This design was run with a modified .lib file in place of the original IHP SG13G2 PDK's. Gate delays, capacitances and power were changed (see the excerpt below), so these are not the results of the original IHP SG13G2. The PDK's .lef, .gds and wire RC files are unchanged.

### src/rtl/baccarat_pkg.sv
// Shared types, card codes and helpers for the baccarat hand controller.
package baccarat_pkg;

  typedef enum logic [3:0] {
    DEAL_P1  = 4'd0,
    DEAL_D1  = 4'd1,
    DEAL_P2  = 4'd2,
    DEAL_D2  = 4'd3,
    CHK_NAT  = 4'd4,
    DEAL_P3  = 4'd5,
    CHK_BANK = 4'd6,
    DEAL_D3  = 4'd7,
    RESULT   = 4'd8,
    DONE     = 4'd9
  } state_t;

  localparam logic [3:0] CARD_J = 4'd11;
  localparam logic [3:0] CARD_Q = 4'd12;
  localparam logic [3:0] CARD_K = 4'd13;

  localparam int NATURAL_MIN = 8;

  // Baccarat point value of a raw card code; tens, faces and invalid codes count as 0.
  function automatic logic [3:0] card_value(input logic [3:0] code);
    logic [3:0] v;
    case (code)
      4'd10, CARD_J, CARD_Q, CARD_K: v = 4'd0;
      4'd0, 4'd14, 4'd15:            v = 4'd0;
      default:                       v = code;
    endcase
    return v;
  endfunction

endpackage

### src/rtl/banker_draw_rule.sv
// Banker third-card rule: decides whether the dealer draws given its score
// and the value (0-9) of the player's third card.
module banker_draw_rule #(
  parameter int SCORE_W = 4
) (
  input  logic [SCORE_W-1:0] dscore,
  input  logic [3:0]         pvalue,
  output logic               draw
);

  // Rule table indexed by dealer score.
  always_comb begin
    draw = 1'b0;
    case (dscore)
      SCORE_W'(0), SCORE_W'(1), SCORE_W'(2): draw = 1'b1;
      SCORE_W'(3): draw = (pvalue != 4'd8);
      SCORE_W'(4): draw = (pvalue >= 4'd2) && (pvalue <= 4'd7);
      SCORE_W'(5): draw = (pvalue >= 4'd4) && (pvalue <= 4'd7);
      SCORE_W'(6): draw = (pvalue >= 4'd6) && (pvalue <= 4'd7);
      default:     draw = 1'b0;
    endcase
  end

endmodule

### src/rtl/baccarat_deal_ctrl.sv
// Sequencing controller for one baccarat hand: deals cards on step pulses,
// applies natural and third-card rules, then latches the win lights.
module baccarat_deal_ctrl
  import baccarat_pkg::*;
#(
  parameter int SCORE_W = 4,
  parameter int CARD_W  = 4
) (
  input  logic               slow_clock,
  input  logic               resetb,
  input  logic               step,
  input  logic [SCORE_W-1:0] pscore,
  input  logic [SCORE_W-1:0] dscore,
  input  logic [CARD_W-1:0]  pcard3,
  output logic               load_pcard1,
  output logic               load_pcard2,
  output logic               load_pcard3,
  output logic               load_dcard1,
  output logic               load_dcard2,
  output logic               load_dcard3,
  output logic               player_win_light,
  output logic               dealer_win_light,
  output logic               hand_done
);

  state_t     state;
  state_t     state_next;
  logic       banker_draw;
  logic       natural;
  logic [3:0] p3_value;

  assign p3_value = card_value(pcard3);
  assign natural  = (pscore >= SCORE_W'(NATURAL_MIN)) || (dscore >= SCORE_W'(NATURAL_MIN));

  banker_draw_rule #(.SCORE_W(SCORE_W)) u_rule (
    .dscore (dscore),
    .pvalue (p3_value),
    .draw   (banker_draw)
  );

  // Next-state selection: deal states wait for step, check states take one cycle.
  always_comb begin
    state_next = state;
    case (state)
      DEAL_P1:  if (step) state_next = DEAL_D1;
      DEAL_D1:  if (step) state_next = DEAL_P2;
      DEAL_P2:  if (step) state_next = DEAL_D2;
      DEAL_D2:  if (step) state_next = CHK_NAT;
      CHK_NAT: begin
        if (natural)                        state_next = RESULT;
        else if (pscore <= SCORE_W'(5))     state_next = DEAL_P3;
        else if (dscore <= SCORE_W'(5))     state_next = DEAL_D3;
        else                                state_next = RESULT;
      end
      DEAL_P3:  if (step) state_next = CHK_BANK;
      CHK_BANK: state_next = banker_draw ? DEAL_D3 : RESULT;
      DEAL_D3:  if (step) state_next = RESULT;
      RESULT:   state_next = DONE;
      DONE:     state_next = DONE;
      default:  state_next = DEAL_P1;
    endcase
  end

  // Load strobes: one per deal state, only while step is high; reset suppresses them.
  always_comb begin
    load_pcard1 = 1'b0;
    load_pcard2 = 1'b0;
    load_pcard3 = 1'b0;
    load_dcard1 = 1'b0;
    load_dcard2 = 1'b0;
    load_dcard3 = 1'b0;
    if (resetb && step) begin
      case (state)
        DEAL_P1: load_pcard1 = 1'b1;
        DEAL_D1: load_dcard1 = 1'b1;
        DEAL_P2: load_pcard2 = 1'b1;
        DEAL_D2: load_dcard2 = 1'b1;
        DEAL_P3: load_pcard3 = 1'b1;
        DEAL_D3: load_dcard3 = 1'b1;
        default: ;
      endcase
    end
  end

  // State register.
  always_ff @(posedge slow_clock or negedge resetb) begin
    if (!resetb) state <= DEAL_P1;
    else         state <= state_next;
  end

  // Result lights and done flag, captured on leaving RESULT and held until reset.
  always_ff @(posedge slow_clock or negedge resetb) begin
    if (!resetb) begin
      player_win_light <= 1'b0;
      dealer_win_light <= 1'b0;
      hand_done        <= 1'b0;
    end else if (state == RESULT) begin
      player_win_light <= (pscore >= dscore);
      dealer_win_light <= (dscore >= pscore);
      hand_done        <= 1'b1;
    end
  end

endmodule

### config.mk
export PLATFORM = ihp-sg13g2
export DESIGN_NAME = baccarat_deal_ctrl
export DESIGN_NICKNAME = d
export VERILOG_FILES = /design/src/rtl/baccarat_pkg.sv /design/src/rtl/banker_draw_rule.sv /design/src/rtl/baccarat_deal_ctrl.sv
export SDC_FILE = /design/constraint.sdc
export NUM_CORES = 1
export LEC_CHECK = 0
export BUFFER_PORTS_ARGS = -buffer_cell sg13g2_buf_2
export CAP_MARGIN = 25
export CORE_AREA = 22 22 85 88
export CTS_CLUSTER_DIAMETER = 100
export DETAILED_ROUTE_END_ITERATION = 12
export DIE_AREA = 0 0 107 110
export LIB_FILES = /design/modified/sg13g2_stdcell_typ_1p20V_25C.lib
export PLACE_DENSITY = 0.54
export SKIP_LAST_GASP = 1
export SLEW_MARGIN = 20
export SYNTH_ARGS = -nofsm -noshare
export SYNTH_HDL_FRONTEND = slang
export SYNTH_SLANG_ARGS = --single-unit
### constraint.sdc
create_clock -name slow_clock -period 2.9 [get_ports slow_clock]
set_clock_uncertainty 0.05 [all_clocks]
set_input_delay 0.29 -clock slow_clock [delete_from_list [all_inputs] [get_ports slow_clock]]
set_output_delay 0.29 -clock slow_clock [all_outputs]
set_load 0.005 [all_outputs]
### ihp-sg13g2_excerpts/config.mk
# Some lines of ihp-sg13g2/config.mk
# The design's config.mk overrides what is set with ?=.
export DONT_USE_CELLS += \
sg13g2_lgcp_1 \
sg13g2_sighold \
sg13g2_slgcp_1 \
sg13g2_dfrbp_2
export MIN_ROUTING_LAYER    ?= Metal2
export MAX_ROUTING_LAYER    ?= Metal5
### ihp-sg13g2_excerpts/tech.lef
# Some lines of ihp-sg13g2/lef/sg13g2_tech.lef
LAYER Metal1
  TYPE ROUTING ;
  DIRECTION HORIZONTAL ;
  PITCH 0.42 ;
  WIDTH 0.16 ;
END Metal1
LAYER Metal2
  TYPE ROUTING ;
  DIRECTION VERTICAL ;
  PITCH 0.48 ;
  WIDTH 0.20 ;
END Metal2
LAYER Metal3
  TYPE ROUTING ;
  DIRECTION HORIZONTAL ;
  PITCH 0.42 ;
  WIDTH 0.20 ;
END Metal3
LAYER Metal4
  TYPE ROUTING ;
  DIRECTION VERTICAL ;
  PITCH 0.48 ;
  WIDTH 0.20 ;
END Metal4
LAYER Metal5
  TYPE ROUTING ;
  DIRECTION HORIZONTAL ;
  PITCH 0.42 ;
  WIDTH 0.20 ;
END Metal5
# Some lines of ihp-sg13g2/lef/sg13g2_stdcell.lef
SITE CoreSite
  CLASS CORE ;
  SIZE 0.48 BY 3.78 ;
END CoreSite
### ihp-sg13g2_excerpts/setRC.tcl
# Some lines of ihp-sg13g2/setRC.tcl
# kohm/um and pF/um, for estimates until the routed wires are extracted.
set_layer_rc -layer Metal2 -resistance 2.53519E-03 -capacitance 1.69121E-04
set_layer_rc -layer Metal3 -resistance 1.54329E-03 -capacitance 1.82832E-04
set_layer_rc -layer Metal4 -resistance 6.31424E-04 -capacitance 1.66454E-04
set_layer_rc -layer Metal5 -resistance 6.84051E-04 -capacitance 8.57431E-05
set_wire_rc -signal -resistance 2.07259E-03 -capacitance 1.73072E-04
set_wire_rc -clock -resistance 2.48603E-03 -capacitance 1.44812E-04
### ihp-sg13g2_excerpts/modified/cells.lib
/* modified .lib (not the original values) */
/* An excerpt, not the whole library; the values are the modified ones that the flow read. It holds,
   for a selection of cell families, the type with the most instances after synthesis. Some cells of
   the worst setup path after synthesis are included. Delay tables are given for some arcs of that
   path, cut to the rows and columns near its slews and loads. The other tables are samples, cut to
   their first index points. Other cells, attributes and tables are omitted. */
/* /design/modified/sg13g2_stdcell_typ_1p20V_25C.lib (modified) */
library (sg13g2_stdcell_typ_1p20V_25C) {
  delay_model : table_lookup;
  capacitive_load_unit (1,pf);
  leakage_power_unit : "1pW";
  time_unit : "1ns";
  voltage_unit : "1V";
  nom_voltage : 1.2;
  power_lut_template (POWER_7x7ds1) {
    variable_1 : input_transition_time;
    variable_2 : total_output_net_capacitance;
  }
  lu_table_template (TIMING_DELAY_7x7ds1) {
    variable_1 : input_net_transition;
    variable_2 : total_output_net_capacitance;
  }
  power_lut_template (passive_POWER_7x1ds1) {
    variable_1 : input_transition_time;
  }
  cell (sg13g2_a221oi_1) {
    area : 14.5152;
    cell_leakage_power : 135.756;
    pin (Y) {
      direction : "output";
      function : "!((A1*A2)+(B1*B2)+C1)";
      timing () {
        related_pin : "A1";
        timing_sense : negative_unate;
        timing_type : combinational;
        cell_rise (TIMING_DELAY_7x7ds1) {
          index_1 ("0.0186, 0.0966, 0.174");
          index_2 ("0.001, 0.0234, 0.039");
          values ( \
            "0.184747, 0.531716, 0.769713", \
            "0.233787, 0.584394, 0.822983", \
            "0.267823, 0.624103, 0.863199" \
          );
        }
      }
    }
    pin (A1) {
      direction : "input";
      capacitance : 0.00397518;
    }
    pin (A2) {
      direction : "input";
      capacitance : 0.00402331;
    }
    pin (B1) {
      direction : "input";
      capacitance : 0.00391887;
    }
    pin (B2) {
      direction : "input";
      capacitance : 0.00404759;
    }
    pin (C1) {
      direction : "input";
      capacitance : 0.00382691;
    }
  }
  cell (sg13g2_and2_1) {
    area : 9.072;
    cell_leakage_power : 119.721;
    pin (X) {
      direction : "output";
      function : "(A*B)";
    }
    pin (A) {
      direction : "input";
      capacitance : 0.00358501;
    }
    pin (B) {
      direction : "input";
      capacitance : 0.00357593;
    }
  }
  cell (sg13g2_and3_1) {
    area : 12.7008;
    pin (X) {
      direction : "output";
      function : "(A*B*C)";
      timing () {
        related_pin : "B";
        timing_sense : positive_unate;
        timing_type : combinational;
        cell_fall (TIMING_DELAY_7x7ds1) {
          index_1 ("0.0186, 0.0966");
          index_2 ("0.001, 0.0234, 0.039");
          values ( \
            "0.108335, 0.203445, 0.261614", \
            "0.169122, 0.26596, 0.32418" \
          );
        }
      }
    }
    pin (A) {
      direction : "input";
      capacitance : 0.00357537;
    }
    pin (B) {
      direction : "input";
      capacitance : 0.00354532;
    }
    pin (C) {
      direction : "input";
      capacitance : 0.0035567;
    }
  }
  cell (sg13g2_buf_4) {
    area : 14.5152;
    cell_leakage_power : 269.883;
    pin (X) {
      direction : "output";
      function : "A";
      timing () {
        related_pin : "A";
        timing_sense : positive_unate;
        timing_type : combinational;
        cell_rise (TIMING_DELAY_7x7ds1) {
          index_1 ("0.0186, 0.0966");
          index_2 ("0.001, 0.0936, 0.156");
          values ( \
            "0.12897, 0.266579, 0.346699", \
            "0.204863, 0.344624, 0.424328" \
          );
        }
      }
    }
    pin (A) {
      direction : "input";
      capacitance : 0.0053311;
    }
  }
  cell (sg13g2_dfrbpq_1) {
    area : 48.9888;
    cell_leakage_power : 464.57;
    pin (Q) {
      direction : "output";
      function : "IQ";
      timing () {
        related_pin : "CLK";
        timing_sense : non_unate;
        timing_type : rising_edge;
        cell_rise (TIMING_DELAY_7x7ds1) {
          index_1 ("0.0186, 0.0966, 0.174");
          index_2 ("0.001, 0.0234, 0.039");
          values ( \
            "0.322003, 0.456405, 0.545636", \
            "0.399399, 0.534986, 0.624456", \
            "0.452277, 0.587615, 0.677062" \
          );
        }
      }
    }
    pin (CLK) {
      direction : "input";
      capacitance : 0.00332362;
      internal_power () {
        rise_power (passive_POWER_7x1ds1) {
          index_1 ("0.0186, 0.0966");
          values ( \
            "0.0119305, 0.0115133" \
          );
        }
      }
    }
    pin (D) {
      direction : "input";
      capacitance : 0.00170354;
    }
    pin (RESET_B) {
      direction : "input";
      capacitance : 0.00610399;
    }
    ff (IQ,IQN) {
      clear : "RESET_B'";
      clocked_on : "CLK";
      next_state : "D";
    }
  }
  cell (sg13g2_inv_1) {
    area : 5.4432;
    cell_leakage_power : 68.0435;
    pin (Y) {
      direction : "output";
      function : "!(A)";
      timing () {
        related_pin : "A";
        timing_sense : negative_unate;
        timing_type : combinational;
        cell_rise (TIMING_DELAY_7x7ds1) {
          index_1 ("0.0186, 0.0966");
          index_2 ("0.001, 0.0234, 0.039");
          values ( \
            "0.0302301, 0.124798, 0.188361", \
            "0.0585551, 0.187247, 0.253343" \
          );
        }
      }
    }
    pin (A) {
      direction : "input";
      capacitance : 0.00364166;
    }
  }
  cell (sg13g2_nand2_1) {
    area : 7.2576;
    cell_leakage_power : 79.6207;
    pin (Y) {
      direction : "output";
      function : "!(A*B)";
    }
    pin (A) {
      direction : "input";
      capacitance : 0.00300137;
    }
    pin (B) {
      direction : "input";
      capacitance : 0.00309724;
    }
  }
  cell (sg13g2_nand2b_2) {
    area : 14.5152;
    pin (Y) {
      direction : "output";
      function : "!(!A_N*B)";
      timing () {
        related_pin : "B";
        timing_sense : negative_unate;
        timing_type : combinational;
        cell_fall (TIMING_DELAY_7x7ds1) {
          index_1 ("0.174, 0.3294");
          index_2 ("0.001, 0.0468");
          values ( \
            "0.0765091, 0.261944", \
            "0.0966663, 0.333632" \
          );
        }
      }
    }
    pin (A_N) {
      direction : "input";
      capacitance : 0.00228767;
    }
    pin (B) {
      direction : "input";
      capacitance : 0.00584029;
    }
  }
  cell (sg13g2_nor2_1) {
    area : 7.2576;
    cell_leakage_power : 126.044;
    pin (Y) {
      direction : "output";
      function : "!(A+B)";
      internal_power () {
        related_pin : "B";
        rise_power (POWER_7x7ds1) {
          index_1 ("0.0186, 0.0966");
          index_2 ("0.001, 0.0234, 0.039");
          values ( \
            "0.00236173, 0.00280347, 0.00280612", \
            "0.00227354, 0.00253567, 0.00257322" \
          );
        }
      }
    }
    pin (A) {
      direction : "input";
      capacitance : 0.00383126;
    }
    pin (B) {
      direction : "input";
      capacitance : 0.00367802;
    }
  }
  cell (sg13g2_nor2b_1) {
    area : 9.072;
    pin (Y) {
      direction : "output";
      function : "!(A+!B_N)";
      timing () {
        related_pin : "B_N";
        timing_sense : positive_unate;
        timing_type : combinational;
        cell_rise (TIMING_DELAY_7x7ds1) {
          index_1 ("0.0966, 0.174, 0.3294");
          index_2 ("0.001, 0.0234, 0.039");
          values ( \
            "0.187664, 0.421833, 0.58216", \
            "0.22604, 0.460532, 0.6208", \
            "0.280635, 0.516544, 0.677185" \
          );
        }
      }
    }
    pin (A) {
      direction : "input";
      capacitance : 0.00368358;
    }
    pin (B_N) {
      direction : "input";
      capacitance : 0.00285507;
    }
  }
  cell (sg13g2_o21ai_1) {
    area : 9.072;
    cell_leakage_power : 125.374;
    pin (Y) {
      direction : "output";
      function : "!((A1+A2)*B1)";
      timing () {
        related_pin : "A1";
        timing_sense : negative_unate;
        timing_type : combinational;
        cell_fall (TIMING_DELAY_7x7ds1) {
          index_1 ("0.0966, 0.174, 0.3294, 0.6408");
          index_2 ("0.001, 0.0234, 0.039");
          values ( \
            "0.0937116, 0.22599, 0.309421", \
            "0.115054, 0.264061, 0.350788", \
            "0.142682, 0.325823, 0.422337", \
            "0.176118, 0.420426, 0.537432" \
          );
        }
      }
      internal_power () {
        related_pin : "B1";
        rise_power (POWER_7x7ds1) {
          index_1 ("0.0186, 0.0966");
          index_2 ("0.001, 0.0234, 0.039");
          values ( \
            "0.00243386, 0.00317192, 0.00316097", \
            "0.00221345, 0.00283272, 0.00288872" \
          );
        }
      }
    }
    pin (A1) {
      direction : "input";
      capacitance : 0.00411329;
    }
    pin (A2) {
      direction : "input";
      capacitance : 0.00407553;
    }
    pin (B1) {
      direction : "input";
      capacitance : 0.00391575;
    }
  }
  cell (sg13g2_or2_1) {
    area : 9.072;
    cell_leakage_power : 104.554;
    pin (X) {
      direction : "output";
      function : "(A+B)";
      timing () {
        related_pin : "A";
        timing_sense : positive_unate;
        timing_type : combinational;
        cell_rise (TIMING_DELAY_7x7ds1) {
          index_1 ("0.0186, 0.0966");
          index_2 ("0.001, 0.0234, 0.039");
          values ( \
            "0.0783497, 0.170054, 0.230426", \
            "0.130007, 0.222439, 0.282884" \
          );
        }
      }
    }
    pin (A) {
      direction : "input";
      capacitance : 0.00320937;
    }
    pin (B) {
      direction : "input";
      capacitance : 0.00298626;
    }
  }
  cell (sg13g2_xor2_1) {
    area : 14.5152;
    cell_leakage_power : 158.943;
    pin (X) {
      direction : "output";
      function : "(A^B)";
      timing () {
        related_pin : "A";
        timing_sense : non_unate;
        timing_type : combinational;
        cell_rise (TIMING_DELAY_7x7ds1) {
          index_1 ("0.0186, 0.0966, 0.174");
          index_2 ("0.001, 0.0234, 0.039");
          values ( \
            "0.0804549, 0.261214, 0.385015", \
            "0.119655, 0.306561, 0.430765", \
            "0.143645, 0.344733, 0.469977" \
          );
        }
      }
    }
    pin (A) {
      direction : "input";
      capacitance : 0.00764121;
    }
    pin (B) {
      direction : "input";
      capacitance : 0.00683036;
    }
  }
}
Results with the modified .lib:
-- Word level (Yosys, flattened, before mapping)
Cells that the tools add are included.
- input port bits: 15
- bits in registers: 7
- memories: 0
- memory bits (writable): 0
- word-level logic and storage cells: 79
- output and inout port bits: 9
- latch bits: 0
- ROM bits: 0
- magnitude comparators: 10
- add/sub/neg operators: 0
- shift-type cells: 0
- divide/modulo/power cells: 0
- equality and inequality tests: 28
- multipliers: 0
- reduce and logical (&&, ||, !) cells: 12
- bitwise gates (word level): 0
- mux-type cells: 25
- operators by type and width (kind ; number):
    4-bit 2-to-1 mux ; 11
    4-bit case mux with 9 select lines ; 1
    4-bit == test, second input constant ; 8
    4-bit by 3-bit == test with 1-bit output, second input constant ; 7
    4-bit by 2-bit == test with 1-bit output, second input constant ; 4
    4-bit by 3-bit <= comparator with 1-bit output, second input constant ; 3
    4-bit logical NOT ; 3
    1-bit 2-to-1 mux ; 12
    2-bit inequality test, second input constant ; 6
    4-bit by 1-bit == test with 1-bit output, second input constant ; 2
    4-bit by 3-bit >= comparator with 1-bit output, second input constant ; 2
    4-bit >= comparator ; 2
    4-bit >= comparator, second input constant ; 2
    7-bit OR reduction ; 1
    6-bit AND reduction ; 1
    1-bit case mux with 5 select lines ; 1
    4-bit by 2-bit >= comparator with 1-bit output, second input constant ; 1
    1-bit logical AND ; 4
    4-bit inequality test, second input constant ; 1
    3-bit OR reduction ; 1
    2-bit OR reduction ; 1
    1-bit logical OR ; 1

-- Longest topological paths before layout
- word-level depth: 8
- depth in mapped cells: 6
- depth with buffers taken out: 5

-- Hierarchy
A second synthesis with hierarchy kept.
- cells, all modules: 94
- area, all modules: 1150.1 µm²
- modules (own cells, without submodules) (module ; instances ; area an instance (µm²) ; cells an instance ; seq. area each (µm²)):
    baccarat_deal_ctrl ; 1 ; 1041.3 ; 82 ; 342.9
    banker_draw_rule ; 1 ; 108.9 ; 12 ; 0.0

-- Least setup slack after synthesis
OpenSTA, ideal clock, no wires.
- path kind: reg-to-reg
- from: reg state[3]
- to: reg player_win_light
- arrival time: 1.635 ns
- data required time: 2.598 ns
- setup slack: 0.963 ns
- clock period less this slack: 1.937 ns
- stages on the path, launching flop included: 6
- library setup time: 0.252 ns
- buffers on the path: 0
- cell sequence: dfrbpq_1 -> nor2b_1 -> nand2b_2 -> nor3_1 -> o21ai_1 -> and3_1
- cells in the longest elaborated chain, start to end: 1
- ends and longest elaborated chain (what ; RTL line ; RTL):
    start: declaration ; baccarat_deal_ctrl.sv:26 ; state_t state;
    start signal: assignment ; baccarat_deal_ctrl.sv:88 ; else state <= state_next;
    4-bit == test ; baccarat_deal_ctrl.sv:97 ; end else if (state == RESULT) begin
    end signal: assignment ; baccarat_deal_ctrl.sv:98 ; player_win_light <= (pscore >= dscore);
    end: declaration ; baccarat_deal_ctrl.sv:21 ; output logic player_win_light,
No other way between the ends.
A chain may end at the register's enable or synchronous reset.

-- Worst setup path after layout
- from: reg state[1]
- to: out load_pcard2
- cells in the longest elaborated chain, start to end: 3
- ends and longest elaborated chain (what ; RTL line ; RTL):
    4-bit by 2-bit == test with 1-bit output ; baccarat_deal_ctrl.sv:73 ; case (state)
    1-bit 2-to-1 mux ; baccarat_deal_ctrl.sv:73 ;
    1-bit 2-to-1 mux ; baccarat_deal_ctrl.sv:72 ; if (resetb && step) begin
    end: declaration ; baccarat_deal_ctrl.sv:16 ; output logic load_pcard2,
No other way between the ends.

-- The excerpt's cells in the synthesized netlist
- cells by type (cell ; number ; area of all instances (µm²)):
    nor2_1 ; 10 ; 72.6
    inv_1 ; 10 ; 54.4
    o21ai_1 ; 8 ; 72.6
    nand2_1 ; 8 ; 58.1
    dfrbpq_1 ; 7 ; 342.9
    nor2b_1 ; 5 ; 45.4
    and2_1 ; 4 ; 36.3
    a221oi_1 ; 3 ; 43.5
    or2_1 ; 3 ; 27.2
    buf_4 ; 2 ; 29.0
    xor2_1 ; 2 ; 29.0
    nand2b_2 ; 1 ; 14.5
    and3_1 ; 1 ; 12.7
    types not in the excerpt (11) ; 33 ; 341.0
    all cells ; 97 ; 1179.3

-- Slew, load and delay along the worst setup path after synthesis
OpenSTA, ideal clock, no wires.
- path kind: reg-to-reg
- clock arrival at the launching flip-flop: 0.0000 ns
- arcs (cell ; timing arc ; edge in and out ; slew at the input (ns) ; load (pF) ; cell delay (ns) ; output arrival (ns)):
    dfrbpq_1 ; CLK to Q ; rise to rise ; 0.0000 ; 0.0373 ; 0.5171 ; 0.5171
    nor2b_1 ; B_N to Y ; rise to rise ; 0.3271 ; 0.0124 ; 0.3994 ; 0.9165
    nand2b_2 ; B to Y ; rise to fall ; 0.2237 ; 0.0263 ; 0.1945 ; 1.1110
    nor3_1 ; C to Y ; fall to rise ; 0.1541 ; 0.0042 ; 0.2193 ; 1.3304
    o21ai_1 ; A1 to Y ; rise to fall ; 0.1997 ; 0.0035 ; 0.1368 ; 1.4672
    and3_1 ; B to X ; fall to fall ; 0.0913 ; 0.0017 ; 0.1681 ; 1.6352
- arrival time: 1.6352 ns
- data required time: 2.5978 ns
- setup slack: 0.9626 ns

Results with the modified .lib:
==> impl_results.md <==
- Metal2 wire length: 1430 um
- Crit share post-route: 0.804
- Hold Fails Final Rpt: 0
- Final setup fails: 0
- Sequential element share of the synthesized area: 0.291
- Clock latency on the worst-skew pair: 0.31 ns
- Die Height: 110 um
- Proportion of layout cells with a drive suffix above 1: 0.232
- CTS root buffer: buf_2
- Vias after detailed routing: 724
- Seq pwr share: 0.624
- Core Util, Final: 0.350
- Post-CTS Repair Setup Buffers: 0
- Worst EP arrival: 1.99 ns
- Synth Net Count: 112
- Hold Path Cell Cnt: 3
- Area Overhead vs Synth: 19.8%
- Power per cell area: 155 nW/um^2
- HP Class: in2reg
- Post-synthesis average cell area: 12.2 um^2
- Overflow after GRT: 0
- H-Tree Level Count: 1
- R2R cell count: 5
- Initial DRC count: 69
- GP Congestion: 0.530
- Combinational share of power: 0.154
- WS Path Type: reg2out
- Clock Path Buffers: 2
- Final nets: 141
- Rel. slew slack: 0.863
- Ant. Diodes: 0
- Synth warn: 1
- Max VDD drop: 0.000554 V
- TritonCTS clock tree: built
- Sum Neg Setup Slack: 0 ns
- CP max FO: 6
- Sink Count: 7
- Period minus WS final: 2.33 ns
- Number of global-route vias before repair: 743
- Flops & latches, synth: 7
- Sw frac: 0.200
- Metal3 Routed Length: 1320 um
- Outcome: finished, final reports clean
- Via density: 5.79
- Die Wd: 107 um
- GRT Resource Usage Total: 0.0337
- Clock share of power: 0.222
- CTS Buf Count: 3
- Simple-gate area share of the yosys netlist: 0.482
- CTS Hold Buffers Added: 0
- Crit. End Element: primary output
- Row cnt: 17
- Internal: 0.000175 W
- Initial Util: 0.292
- Largest net degree at the start of global routing: 9
- Io pins: 24
- DRC viols: 0
- First-pass GRT wire length: 4280 um
- Max-cap violations: 0
- Mapped Area: 1180 um^2
- Initial antenna violation count: 0
- Metal4 WL: 18 um
- Cell count after synthesis: 97
- DRT antenna net count: 0
- Slew @ Worst Pin: 0.344 ns
- Post-synthesis compound-gate area fraction: 0.132
- DR WL/cell: 22.2 um
- Pins Over Slew Limit: 0
- Largest family of logic cells by synthesized area: simple AND/OR/NAND/NOR gates
- DRT Wirelength: 2770 um
- RSZ-0062 raised after global routing: false
- Switching Power: 0.0000437 W
- Post-synthesis xor/xnor area fraction: 0.0246
- DP HPWL: 2280 um
- Clk slew on worst S/H paths: 0.09 ns
- Commonest non-fill, non-tap cell in the layout: buf_2
- Critical Path RT: 2.56 ns
- Port bufs: 23
- Mux cell area share after synthesis: 0
- Core Area: 4040 um^2
- Most frequent cells in the layout: 26 x buf_2, 11 x inv_1, 10 x nor2_1
- Max-fanout violation count: 0
- LEAKAGE: 174 nW
- Die ar.: 11800 um^2
- Post-cts resize count: 0
- Filler cells: 285
- Post-synth cell types: 24
- Achievable Freq: 0.429 GHz
- Tapcell Cnt: 0
- DRT Pass-1 Iters: 4
- CP Launch Type: flip-flop
==> cells by family after synthesis <==
logic type | after synthesis
buffers and inverters | 12
and+or+nand+nor | 61
xor gates and xnor gates | 2
AOI/OAI and AO/OA | 15
DFF | 7
==> cells in the mapped netlist (all sizes together) <==
cell | count | area [um^2]
and2 | 4 | 36.3
nand2 | 8 | 58.1
a22oi | 2 | 21.7
buf | 2 | 29.0
xor2 | 2 | 29.0
nand2b | 8 | 78.0
nor2 | 10 | 72.6
or3 | 1 | 12.7
or2 | 3 | 27.2
nor2b | 6 | 58.1
o21ai | 8 | 72.6
nand4 | 3 | 32.7
inv | 10 | 54.4
and4 | 1 | 14.5
and3 | 1 | 12.7
nand3 | 6 | 54.4
nor4 | 5 | 65.3
nor3 | 5 | 45.4
a221oi | 3 | 43.5
dfrbpq | 7 | 343
a21oi | 2 | 18.1
==> area by class of cell <==
type	instances	area, um^2	area share
clock inverters	1	5.44	0.00385
inverters	10	54.4	0.0385
clock buffers	3	27.2	0.0193
flip-flops and latches	7	343	0.243
repair buffers	26	230	0.163
multi-input cells	78	753	0.533
==> routing by layer <==
layer | track usage | vias up | part of all wire
Metal4 | 0 | 0 | 0.0065
Metal3 | 0.0570 | 4 | 0.48
Metal5 | 0 | - | 0
Metal1 | - | 399 | -
Metal2 | 0.0801 | 321 | 0.52
==> flip-flops by register name (all words and copies together), names as in the netlist <==
name              count
state                 4
dealer_win_light      1
hand_done             1
player_win_light      1
==> per-stage QoR <==
step           hold slack, ns  cell area [um^2]  total power (W)  setup WS, ns  std cells
2_1_floorplan           0.440              1180         0.000156         0.963         97
3_3_place_gp            0.509              1380         0.000173         0.832        121
3_5_place_dp            0.496              1380         0.000174         0.803        121
4_1_cts                 0.371              1410         0.000220         0.520        125
5_1_grt                 0.405              1410         0.000226         0.294        125
6_report                0.373              1410         0.000218         0.568        125
==> power by group through the flow <==
| stage | Clock (W) | Sequential, W | Combinational (W) |
|---|---|---|---|
| after CTS | 0.0000499 | 0.000136 | 0.0000340 |
| after floorplan | 0 | 0.000140 | 0.0000166 |
| after global routing | 0.0000531 | 0.000136 | 0.0000367 |
| after global placement | 0 | 0.000140 | 0.0000333 |
| after detailed placement | 0 | 0.000140 | 0.0000338 |
| final | 0.0000484 | 0.000136 | 0.0000337 |
==> worst paths after layout <==
check	start	end	slack, ns
setup / recovery	state[1]	load_pcard2	0.57
hold / removal	pscore[3]	dealer_win_light	0.37
setup reg to reg	state[3]	state[1]	0.86
hold reg to reg	hand_done	hand_done	0.54
max in group asynchronous	resetb	player_win_light	2.25
min in group asynchronous	resetb	state[2]	0.51
==> worst max-delay path: stages (launching register included) <==
cell	delay, ns
dfrbpq_1	0.57
inv_1	0.28
nor2_1	0.23
nand2b_1	0.20
nor2_1	0.18
buf_2	0.21
(Power assumes the default switching activity.)
